[config.mk]
export PLATFORM = asap7
export DESIGN_NAME = chg_disp
export DESIGN_NICKNAME = d
export VERILOG_FILES = /design/src/rtl/chg_disp.sv
export SDC_FILE = /design/constraint.sdc
export NUM_CORES = 1
export LEC_CHECK = 0
export BUFFER_PORTS_ARGS = -buffer_cell BUFx2_ASAP7_75t_R
export CAP_MARGIN = 5
export CELL_PAD_IN_SITES_DETAIL_PLACEMENT = 1
export CELL_PAD_IN_SITES_GLOBAL_PLACEMENT = 2
export CORE_ASPECT_RATIO = 0.9
export CORE_MARGIN = 1.2
export CORE_UTILIZATION = 38
export CORNER = WC
export CTS_CLUSTER_SIZE = 16
export DETAILED_ROUTE_END_ITERATION = 12
export PLACE_DENSITY = 0.87
export SYNTH_ARGS = -nofsm -noshare
export SYNTH_HDL_FRONTEND = slang
export SYNTH_SLANG_ARGS = --single-unit
[constraint.sdc]
# times in ps, capacitances in fF
create_clock -name clk -period 800 [get_ports clk]
set_clock_uncertainty 20 [all_clocks]
set_input_delay 80 -clock clk [delete_from_list [all_inputs] [get_ports clk]]
set_output_delay 80 -clock clk [all_outputs]
set_load 0.5 [all_outputs]
[src/rtl/chg_disp.sv]
// Change dispenser: queues quarter-change requests from the vending
// controller, pulses the coin-ejector solenoid one quarter at a time,
// tracks hopper inventory and reports change it could not pay.
module chg_disp #(
  parameter int PULSE_CYC  = 4,
  parameter int GAP_CYC    = 2,
  parameter int FIFO_DEPTH = 4,
  parameter int HOPPER_MAX = 63,
  parameter int LOW_THRESH = 4
) (
  input  logic       clk,
  input  logic       rst,
  input  logic       disp_req,
  input  logic [2:0] num_chg,
  input  logic       refill,
  input  logic [5:0] refill_cnt,
  output logic       eject,
  output logic       busy,
  output logic       done,
  output logic       req_drop,
  output logic [5:0] hopper_cnt,
  output logic       low_chg,
  output logic       short_err,
  output logic [2:0] short_cnt
);

  localparam int PTR_W   = $clog2(FIFO_DEPTH);
  localparam int CNT_W   = $clog2(FIFO_DEPTH + 1);
  localparam int TMR_MAX = (PULSE_CYC > GAP_CYC) ? PULSE_CYC : GAP_CYC;
  localparam int TMR_W   = $clog2(TMR_MAX + 1);

  typedef enum logic [2:0] {
    ST_IDLE,
    ST_PULSE,
    ST_GAP,
    ST_SHORT,
    ST_DONE
  } state_e;

  state_e           state_q, state_d;
  logic [TMR_W-1:0] timer_q, timer_d;
  logic [2:0]       remaining_q, remaining_d;
  logic [5:0]       hopper_q, hopper_d;
  logic [2:0]       short_cnt_q, short_cnt_d;
  logic             req_drop_q, req_drop_d;
  logic [PTR_W-1:0] wr_ptr_q, wr_ptr_d;
  logic [PTR_W-1:0] rd_ptr_q, rd_ptr_d;
  logic [CNT_W-1:0] count_q, count_d;
  logic [2:0]       mem [FIFO_DEPTH];

  logic       fifo_full;
  logic       fifo_empty;
  logic       push;
  logic       pop;
  logic       dec;
  logic [7:0] hop_sum;

  // Full is judged on the registered count, before any same-cycle pop.
  assign fifo_full  = (count_q == CNT_W'(FIFO_DEPTH));
  assign fifo_empty = (count_q == '0);
  assign push       = disp_req && (num_chg != 3'd0) && !fifo_full;
  assign pop        = (state_q == ST_IDLE) && !fifo_empty;

  // Request FIFO pointer/occupancy bookkeeping and overflow flag.
  always_comb begin
    // NOTE: every signal gets a default first so no path leaves it unassigned (no latch).
    wr_ptr_d   = wr_ptr_q;
    rd_ptr_d   = rd_ptr_q;
    count_d    = count_q;
    req_drop_d = disp_req && (num_chg != 3'd0) && fifo_full;
    if (push) wr_ptr_d = wr_ptr_q + PTR_W'(1);
    if (pop)  rd_ptr_d = rd_ptr_q + PTR_W'(1);
    case ({push, pop})
      2'b10:   count_d = count_q + CNT_W'(1);
      2'b01:   count_d = count_q - CNT_W'(1);
      default: count_d = count_q;
    endcase
  end

  // Dispense sequencer: pop a request, pulse/gap per quarter, short or finish.
  always_comb begin
    state_d     = state_q;
    timer_d     = timer_q;
    remaining_d = remaining_q;
    short_cnt_d = short_cnt_q;
    dec         = 1'b0;
    case (state_q)
      ST_IDLE: begin
        timer_d = '0;
        if (pop) begin
          remaining_d = mem[rd_ptr_q];
          state_d     = (hopper_q != 6'd0) ? ST_PULSE : ST_SHORT;
        end
      end
      ST_PULSE: begin
        if (timer_q == TMR_W'(PULSE_CYC - 1)) begin
          dec         = 1'b1;
          remaining_d = remaining_q - 3'd1;
          timer_d     = '0;
          state_d     = ST_GAP;
        end else begin
          timer_d = timer_q + TMR_W'(1);
        end
      end
      ST_GAP: begin
        if (timer_q == TMR_W'(GAP_CYC - 1)) begin
          timer_d = '0;
          if (remaining_q == 3'd0)    state_d = ST_DONE;
          else if (hopper_q == 6'd0)  state_d = ST_SHORT;
          else                        state_d = ST_PULSE;
        end else begin
          timer_d = timer_q + TMR_W'(1);
        end
      end
      ST_SHORT: begin
        short_cnt_d = remaining_q;
        remaining_d = 3'd0;
        state_d     = ST_DONE;
      end
      ST_DONE: state_d = ST_IDLE;
      default: state_d = ST_IDLE;
    endcase
  end

  // Hopper inventory: refill and decrement both apply, widened then saturated.
  always_comb begin
    hop_sum  = {2'b00, hopper_q} + (refill ? {2'b00, refill_cnt} : 8'd0) - {7'd0, dec};
    hopper_d = (hop_sum > 8'(HOPPER_MAX)) ? 6'(HOPPER_MAX) : hop_sum[5:0];
  end

  // State registers with synchronous reset; reset aborts any dispense at once.
  always_ff @(posedge clk) begin
    // NOTE: sequential state uses non-blocking assignments so all flops update together.
    if (rst) begin
      state_q     <= ST_IDLE;
      timer_q     <= '0;
      remaining_q <= 3'd0;
      hopper_q    <= 6'd0;
      short_cnt_q <= 3'd0;
      req_drop_q  <= 1'b0;
      wr_ptr_q    <= '0;
      rd_ptr_q    <= '0;
      count_q     <= '0;
    end else begin
      state_q     <= state_d;
      timer_q     <= timer_d;
      remaining_q <= remaining_d;
      hopper_q    <= hopper_d;
      short_cnt_q <= short_cnt_d;
      req_drop_q  <= req_drop_d;
      wr_ptr_q    <= wr_ptr_d;
      rd_ptr_q    <= rd_ptr_d;
      count_q     <= count_d;
    end
  end

  // FIFO storage write port.
  always_ff @(posedge clk) begin
    // NOTE: storage is not reset; the count/pointers define validity, so stale entries are never read.
    if (push) mem[wr_ptr_q] <= num_chg;
  end

  assign eject      = (state_q == ST_PULSE);
  assign busy       = (state_q != ST_IDLE) || !fifo_empty;
  assign done       = (state_q == ST_DONE);
  assign short_err  = (state_q == ST_SHORT);
  assign req_drop   = req_drop_q;
  assign hopper_cnt = hopper_q;
  assign low_chg    = (hopper_q < 6'(LOW_THRESH));
  assign short_cnt  = short_cnt_q;

endmodule

==> results of run 1 <==
-- cell usage in the layout, fill, tap and decap left out, types with 3 or more instances in the layout --
cell type | synthesis | layout
OA211x2 | 10 | 10
OA21x2 | 8 | 8
BUFx2 | 10 | 32
NAND2x1 | 27 | 27
AND2x2 | 13 | 13
DFFHQNx1 | 40 | 40
OR3x1 | 13 | 13
XNOR2x2 | 15 | 15
NAND2x2 | 3 | 3
AOI21x1 | 8 | 8
OR2x2 | 6 | 6
INVx1 | 33 | 33
AO221x1 | 3 | 3
AO21x1 | 30 | 30
AND3x1 | 18 | 18
INVx2 | 3 | 3
NOR2x1 | 21 | 21
-- cell type report --
cell class / count / area (µm²) / share of cell area
Clock buffer: 6 / 0.8019 / 0.02040
Clock inverter: 2 / 0.1895 / 0.004822
Inverter: 36 / 1.618 / 0.04117
Multi-Input combinational cell: 201 / 21.14 / 0.5378
Sequential cell: 40 / 11.66 / 0.2967
Tap cell: 66 / 1.925 / 0.04896
Timing Repair Buffer: 27 / 1.968 / 0.05007
-- critical path: stages, from the launching register on --
cell	delay, ps
DFFHQNx1	134
NAND2x2	30
OR5x1	92
OR2x4	60
AO21x1	39
FAx1	33
INVx1	28
MAJx2	46
AOI211x1	38
OR3x1	49
AO21x1	37
AND2x4	28
-- cells by family after synthesis --
logic type / Yosys count / synth area share
buffers and inverters: 50 / 0.08051
adder cells (fa/ha/maj): 3 / 0.01308
AND/OR/NAND/NOR: 110 / 0.2824
AO/OA/AOI/OAI: 71 / 0.2199
XOR/XNOR: 17 / 0.07724
flip-flops: 40 / 0.3269
-- sequential cells by signal, summed over array words and instances, names as in the netlist, 3 cells and up, named ones only --
signal       flops
timer_q          3
hopper_cnt       6
remaining_q      3
state_q          3
short_cnt        3
mem             12
count_q          3
-- metrics by stage --
stage               instances  cell area, µm²  power (mW)
floorplan                 291           35.68      0.2202
global placement          370           38.32      0.2372
detailed placement        370           38.32      0.2382
CTS                       378           39.31      0.2706
global route              378           39.31      0.2809
finish                    378           39.31      0.2688
-- routing by layer --
metal | vias to the layer above | part of all wire
M1 | 1005 | -
M2 | 1294 | 0.48
M3 | 82 | 0.44
M4 | 19 | 0.058
M5 | 0 | 0.019
M6 | 0 | 0
M7 | - | 0
-- worst min path at each step --
stage | end | start | slack [ps]
2_1_floorplan | mem[3][0] | num_chg[0] | 73
3_3_place_gp | rd_ptr_q[0] | rd_ptr_q[0] | 80
3_5_place_dp | register | rd_ptr_q[0] | 81
4_1_cts | mem[0][1] | num_chg[1] | 7
5_1_grt | mem[3][1] | num_chg[1] | 0.5
6_report | mem[3][1] | num_chg[1] | 8
-- power by group --
| group | total, mW | leakage [nW] | internal (mW) | switching [mW] |
|---|---|---|---|---|
| Sequential | 0.0915 | 114 | 0.0726 | 0.0188 |
| Combinational | 0.144 | 297 | 0.0800 | 0.0639 |
| Clock | 0.0331 | 17.8 | 0.0161 | 0.0170 |
==> flow_summary.yaml, run 1 <==
clock_network:
  cts_tree: "done"
  clkTransAtPathRegs_ps: 66
  postCtsSetupBuffers: 0
  root_buffer: "BUFx2"
  cts_num_sinks: 40
  cts_made_buffers: 5
  cts_max_level: 2
  post_cts_resized: 0
  cts_hold_buf: 0
  clock_path_buffers: 2
  clkLatencyLatePin_ps: 83
logic_synthesis:
  syn_nets: 305
  yosys-top-cells-area: "DFFHQNx1 (33%), AO21x1 (7.4%), XNOR2x2 (6.7%), NAND2x1 (6.6%), NOR2x1 (5.1%)"
  yosysMostFrequentCell: "DFFHQNx1"
  synthFlopType: "DFFHQNx1"
  synth-seq-area-share: 0.3269
  yosysWarnings: 1
  yosys.area.top_type: "DFFHQNx1"
  async_flop_share: 0
  ys_ff_latch: 40
  yosysTopAreaCellShare: 0.3269
  synthesis.area_um2: 35.68
  synthTopCellsByCount: "DFFHQNx1 (40), INVx1 (33), AO21x1 (30), NAND2x1 (27), NOR2x1 (21)"
  synth_cells: 291
  ys_types: 38
  avgSynthCellArea_um2: 0.1226
outcome:
  status: "completed"
worst_setup_path:
  cp-start-kind: "register"
  r2r-start: "state_q[2]"
  r2r_slack_ps: 143
  crit_end: "hopper_cnt[3]"
  crit_path_start: "state_q[2]"
  critical_path_class: "register to register"
  arrival_ps: 698
  path_max_fanout: 8
  cp.required_ps: 841
  rr_endpoint: "hopper_cnt[3]"
  endpoint_kind: "register"
  r2r_cells: 11
grt:
  m2_usage: 0.1399
  grt_pass1_vias: 2261
  use_m3: 0.09263
  grt.busiest_layer: "M2"
  grt_pass1_wl_mm: 1.043
  grt-ovfl-total: 0
  grt_util_all_layers: 0.05321
  grt_util_m4: 0.01622
  grt_max_degree: 16
sta:
  finalMaxSlewViolations: 0
  setup_viol_count_final: 0
  worst_hold_slack_ps: 7.717
  relSlewSlack: 0.4452
  rsz0062_at_grt: "false"
  fin_crit_sh: 0.8218
  setup-tns-final_ps: 0
  hold_viol: 0
  fin_ws_ps: 142.6
  period_needed_ps: 657.4
  worst_pin_slew_ps: 177.5
  max_freq_mhz: 1521
placed_design:
  place_hpwl_um: 494.3
  dp_worst_setup_slack_ps: 154.9
  globalplace.congestion: 0.5644
  io_buffers: 27
floorplan:
  rows: 33
  start_util: 0.3944
  pin_count: 28
  die_y_um: 11.59
  dieWidth_um: 12.61
  die_area_um2: 146.2
  core-area_um2: 90.45
cells_and_area:
  final_util: 0.4346
  antenna_cells_inserted: 0
  final_net_count: 325
  fillers: 616
  areaGrowthSynthToFinish_pct: 10.18
  drive_above_1_share: 0.3301
route:
  drt-m2-wl_um: 302
  ant_nets: 0
  drt_iter0_drc: 52
  wl_m3_um: 273
  finalWirelength_um: 625
  wl_per_cell_um: 1.653
  wl_m4_um: 36
  first_pass_iters: 4
  drc: 0
  vias: 2400
  drt-vias-per-instance: 6.349
pwr:
  vdd_drop_max_uv: 2061
  powerDensity_mw_per_mm2: 6839
  p_leak_nw: 428.1
flow_run:
  cap_viol_max_count: 0
hold_path:
  hp-class: "input port to register"
  hold_path_depth: 2
Note: power is estimated with default switching activity, not from simulation.
==> run 2, diff against run 1 <==
--- a/config.mk
+++ b/config.mk
@@ -5,6 +5,7 @@
 export SDC_FILE = /design/constraint.sdc
 export NUM_CORES = 1
 export LEC_CHECK = 0
+export ABC_AREA = 1
 export BUFFER_PORTS_ARGS = -buffer_cell BUFx2_ASAP7_75t_R
 export CAP_MARGIN = 5
 export CELL_PAD_IN_SITES_DETAIL_PLACEMENT = 1
@@ -15,7 +16,7 @@
 export CORNER = WC
 export CTS_CLUSTER_SIZE = 16
 export DETAILED_ROUTE_END_ITERATION = 12
-export PLACE_DENSITY = 0.87
+export PLACE_DENSITY = 0.88
 export SYNTH_ARGS = -nofsm -noshare
 export SYNTH_HDL_FRONTEND = slang
 export SYNTH_SLANG_ARGS = --single-unit
==> constraint.sdc (replaced) <==
# times in ps, capacitances in fF
create_clock -name clk -period 655 [get_ports clk]
set_clock_uncertainty 20 [all_clocks]
set_input_delay 65.5 -clock clk [delete_from_list [all_inputs] [get_ports clk]]
set_output_delay 65.5 -clock clk [all_outputs]
set_load 0.5 [all_outputs]
==> flow_summary.yaml, run 2 <==
outcome:
  status: "completed"
logic_synthesis:
  synthTopCellsByCount: "INVx1 (51), DFFHQNx1 (40), NAND2x1 (40), AO21x1 (25), NOR2x1 (21)"
  yosysTopAreaCellShare: 0.3189
  yosys-top-cells-area: "DFFHQNx1 (32%), NAND2x1 (9.6%), INVx1 (6.1%), AO21x1 (6.0%), AOI21x1 (5.7%)"
  yosys.area.top_type: "DFFHQNx1"
  ys_ff_latch: 40
  synthFlopType: "DFFHQNx1"
  async_flop_share: 0
  ys_types: 30
  syn_nets: 329
  yosysMostFrequentCell: "INVx1"
  synth-seq-area-share: 0.3189
  avgSynthCellArea_um2: 0.1161
  synth_cells: 315
  synthesis.area_um2: 36.58
  yosysWarnings: 1
placed_design:
  place_area_um2: 39.12
  place_hpwl_um: 518.4
  io_buffers: 27
  globalplace.congestion: 0.5275
pwr:
  p_sw_mw: 0.1326
  switching_share: 0.3967
  power_frac_clock: 0.129
  comb_power_share: 0.551
  vdd_drop_max_uv: 2148
  power_frac_seq: 0.319
  intPower_mw: 0.2012
  p_leak_nw: 445.3
  powerDensity_mw_per_mm2: 8272
sta:
  finalMaxSlewViolations: 0
  rsz0062_at_grt: "false"
  fin_crit_sh: 0.8675
  worst_pin_slew_ps: 168.2
  hold_viol: 0
  setup_viol_count_final: 0
  worst_hold_slack_ps: 4.180
  period_needed_ps: 568.2
  setup-tns-final_ps: 0
  relSlewSlack: 0.4743
  max_freq_mhz: 1760
worst_setup_path:
  path_max_fanout: 6
  crit_path_start: "state_q[0]"
  cp-start-kind: "register"
  rr_endpoint: "hopper_cnt[3]"
  critical_path_class: "register to register"
  r2r-start: "state_q[0]"
  r2r_slack_ps: 87
  arrival_ps: 605
  cp.required_ps: 692
  crit_end: "hopper_cnt[3]"
  endpoint_kind: "register"
  r2r_cells: 13
cells_and_area:
  regArea_um2: 11.66
  fillers: 631
  largest_reg_flops: 12
  postLayoutCellArea_um2: 40.42
  final_net_count: 352
  multi_input_area_um2: 20.83
  drive_above_1_share: 0.2920
  final_common_cell: "INVx1"
  mostFrequentLayoutCells: "INVx1 (51), NAND2x1 (40), DFFHQNx1 (40)"
  areaGrowthSynthToFinish_pct: 10.48
  antenna_cells_inserted: 0
  regMostFlops: "mem"
clock_network:
  root_buffer: "BUFx2"
  clkLatencyLatePin_ps: 81
  clkTransAtPathRegs_ps: 60
  cts_made_buffers: 5
  post_cts_resized: 0
  cts_max_level: 2
  cts_tree: "done"
  cts_num_sinks: 40
  postCtsSetupBuffers: 0
  clock_path_buffers: 2
route:
  drc: 0
  wl_per_cell_um: 1.546
  first_pass_iters: 2
  ant_nets: 0
  drt_iter0_drc: 68
  vias: 2439
  drt-vias-per-instance: 6.022
  finalWirelength_um: 626
grt:
  grt_pass1_vias: 2390
  grt-ovfl-total: 0
  grt_max_degree: 18
  grt_util_all_layers: 0.05358
  grt_pass1_wl_mm: 1.072
floorplan:
  dieWidth_um: 12.74
  pin_count: 28
  die_area_um2: 149.2
  die_y_um: 11.71
  rows: 33
  start_util: 0.4002
  core-area_um2: 91.42
flow_run:
  cap_viol_max_count: 0
hold_path:
  hp-class: "input port to register"
-- run 2: changes by cell type after synthesis, sizes merged, moves of 7 or more --
| cell | delta |
|---|---|
| OAI21 | +8 |
| NAND2 | +13 |
| XOR2 | +7 |
| INV | +21 |
| OR2 | -7 |
| AOI21 | +10 |
| XNOR2 | -16 |
| OA21 | +12 |
| AND2 | -8 |
-- run 2: power groups by stage --
stage               Sequential [mW]  Combinational [mW]  Clock (mW)
global route                  0.109               0.196      0.0457
floorplan                     0.104               0.173           0
CTS                           0.107               0.186      0.0440
detailed placement            0.110               0.186           0
global placement              0.110               0.184           0
finish                        0.107               0.184      0.0433
-- run 2: cell type report --
cell class	instances	share of cell area
multi-input combinational	202	0.5155
sequential	40	0.2886
inverter	57	0.06385
timing repair buffer	32	0.05772
tap	66	0.04762
clock buffer	7	0.02489
clock inverter	1	0.001804
-- run 2: repair_timing --
item,in CTS,in global routing
setup endpoints to repair,0,0
hold buffers,3,0
endpoints found under the hold margin,6,0
-- run 2: cells by family after synthesis --
logic type	after synthesis	share of synthesized area
XOR/XNOR	8	0.03507
AND/OR/NAND/NOR	108	0.2846
AO/OA/AOI/OAI	85	0.2443
adder cells (fa/ha/maj)	1	0.005580
buffers and inverters	73	0.1116
flip-flops	40	0.3189
-- run 2: worst min-delay path by stage --
stage	slack [ps]	cells after the start	endpoint	startpoint
global route	3	2	hopper_cnt[5]	rst
finish	4	2	hopper_cnt[0]	rst
global placement	77	2	mem[1][2]	mem[1][2]
detailed placement	79	2	mem[1][1]	mem[1][1]
floorplan	63	1	mem[3][0]	num_chg[0]
CTS	3	2	hopper_cnt[5]	rst
-- run 2: metal layers --
metal | GRT usage | wire length (µm) | vias up
M4 | 0.01613 | 31 | 20
M5 | 0.01354 | 18 | 0
M2 | 0.1350 | 300 | 1296
M6 | 0 | 0 | 0
M3 | 0.09667 | 276 | 77
M7 | 0 | 0 | -
M1 | - | - | 1046
-- run 2: critical path, stage by stage, from the launching register on --
cell,delay (ps)
DFFHQNx1,118
INVx1,55
NAND3x1,35
OAI21x1,33
AOI21x1,28
INVx1,25
FAx1,44
INVx1,29
AOI21x1,19
OAI21x1,28
NOR2x1,24
OAI21x1,29
NAND2x2,32
AOI21x1,23
-- run 2: stage by stage --
step | setup slack, ps | util | cells | power [mW]
finish | 86.82 | 0.4421 | 405 | 0.3343
global route | 54.65 | 0.4421 | 405 | 0.3504
CTS | 77.95 | 0.4421 | 405 | 0.3377
detailed placement | 91.56 | 0.4279 | 394 | 0.2956
global placement | 108.9 | 0.4279 | 394 | 0.2932
floorplan | 128.8 | - | 315 | 0.2774
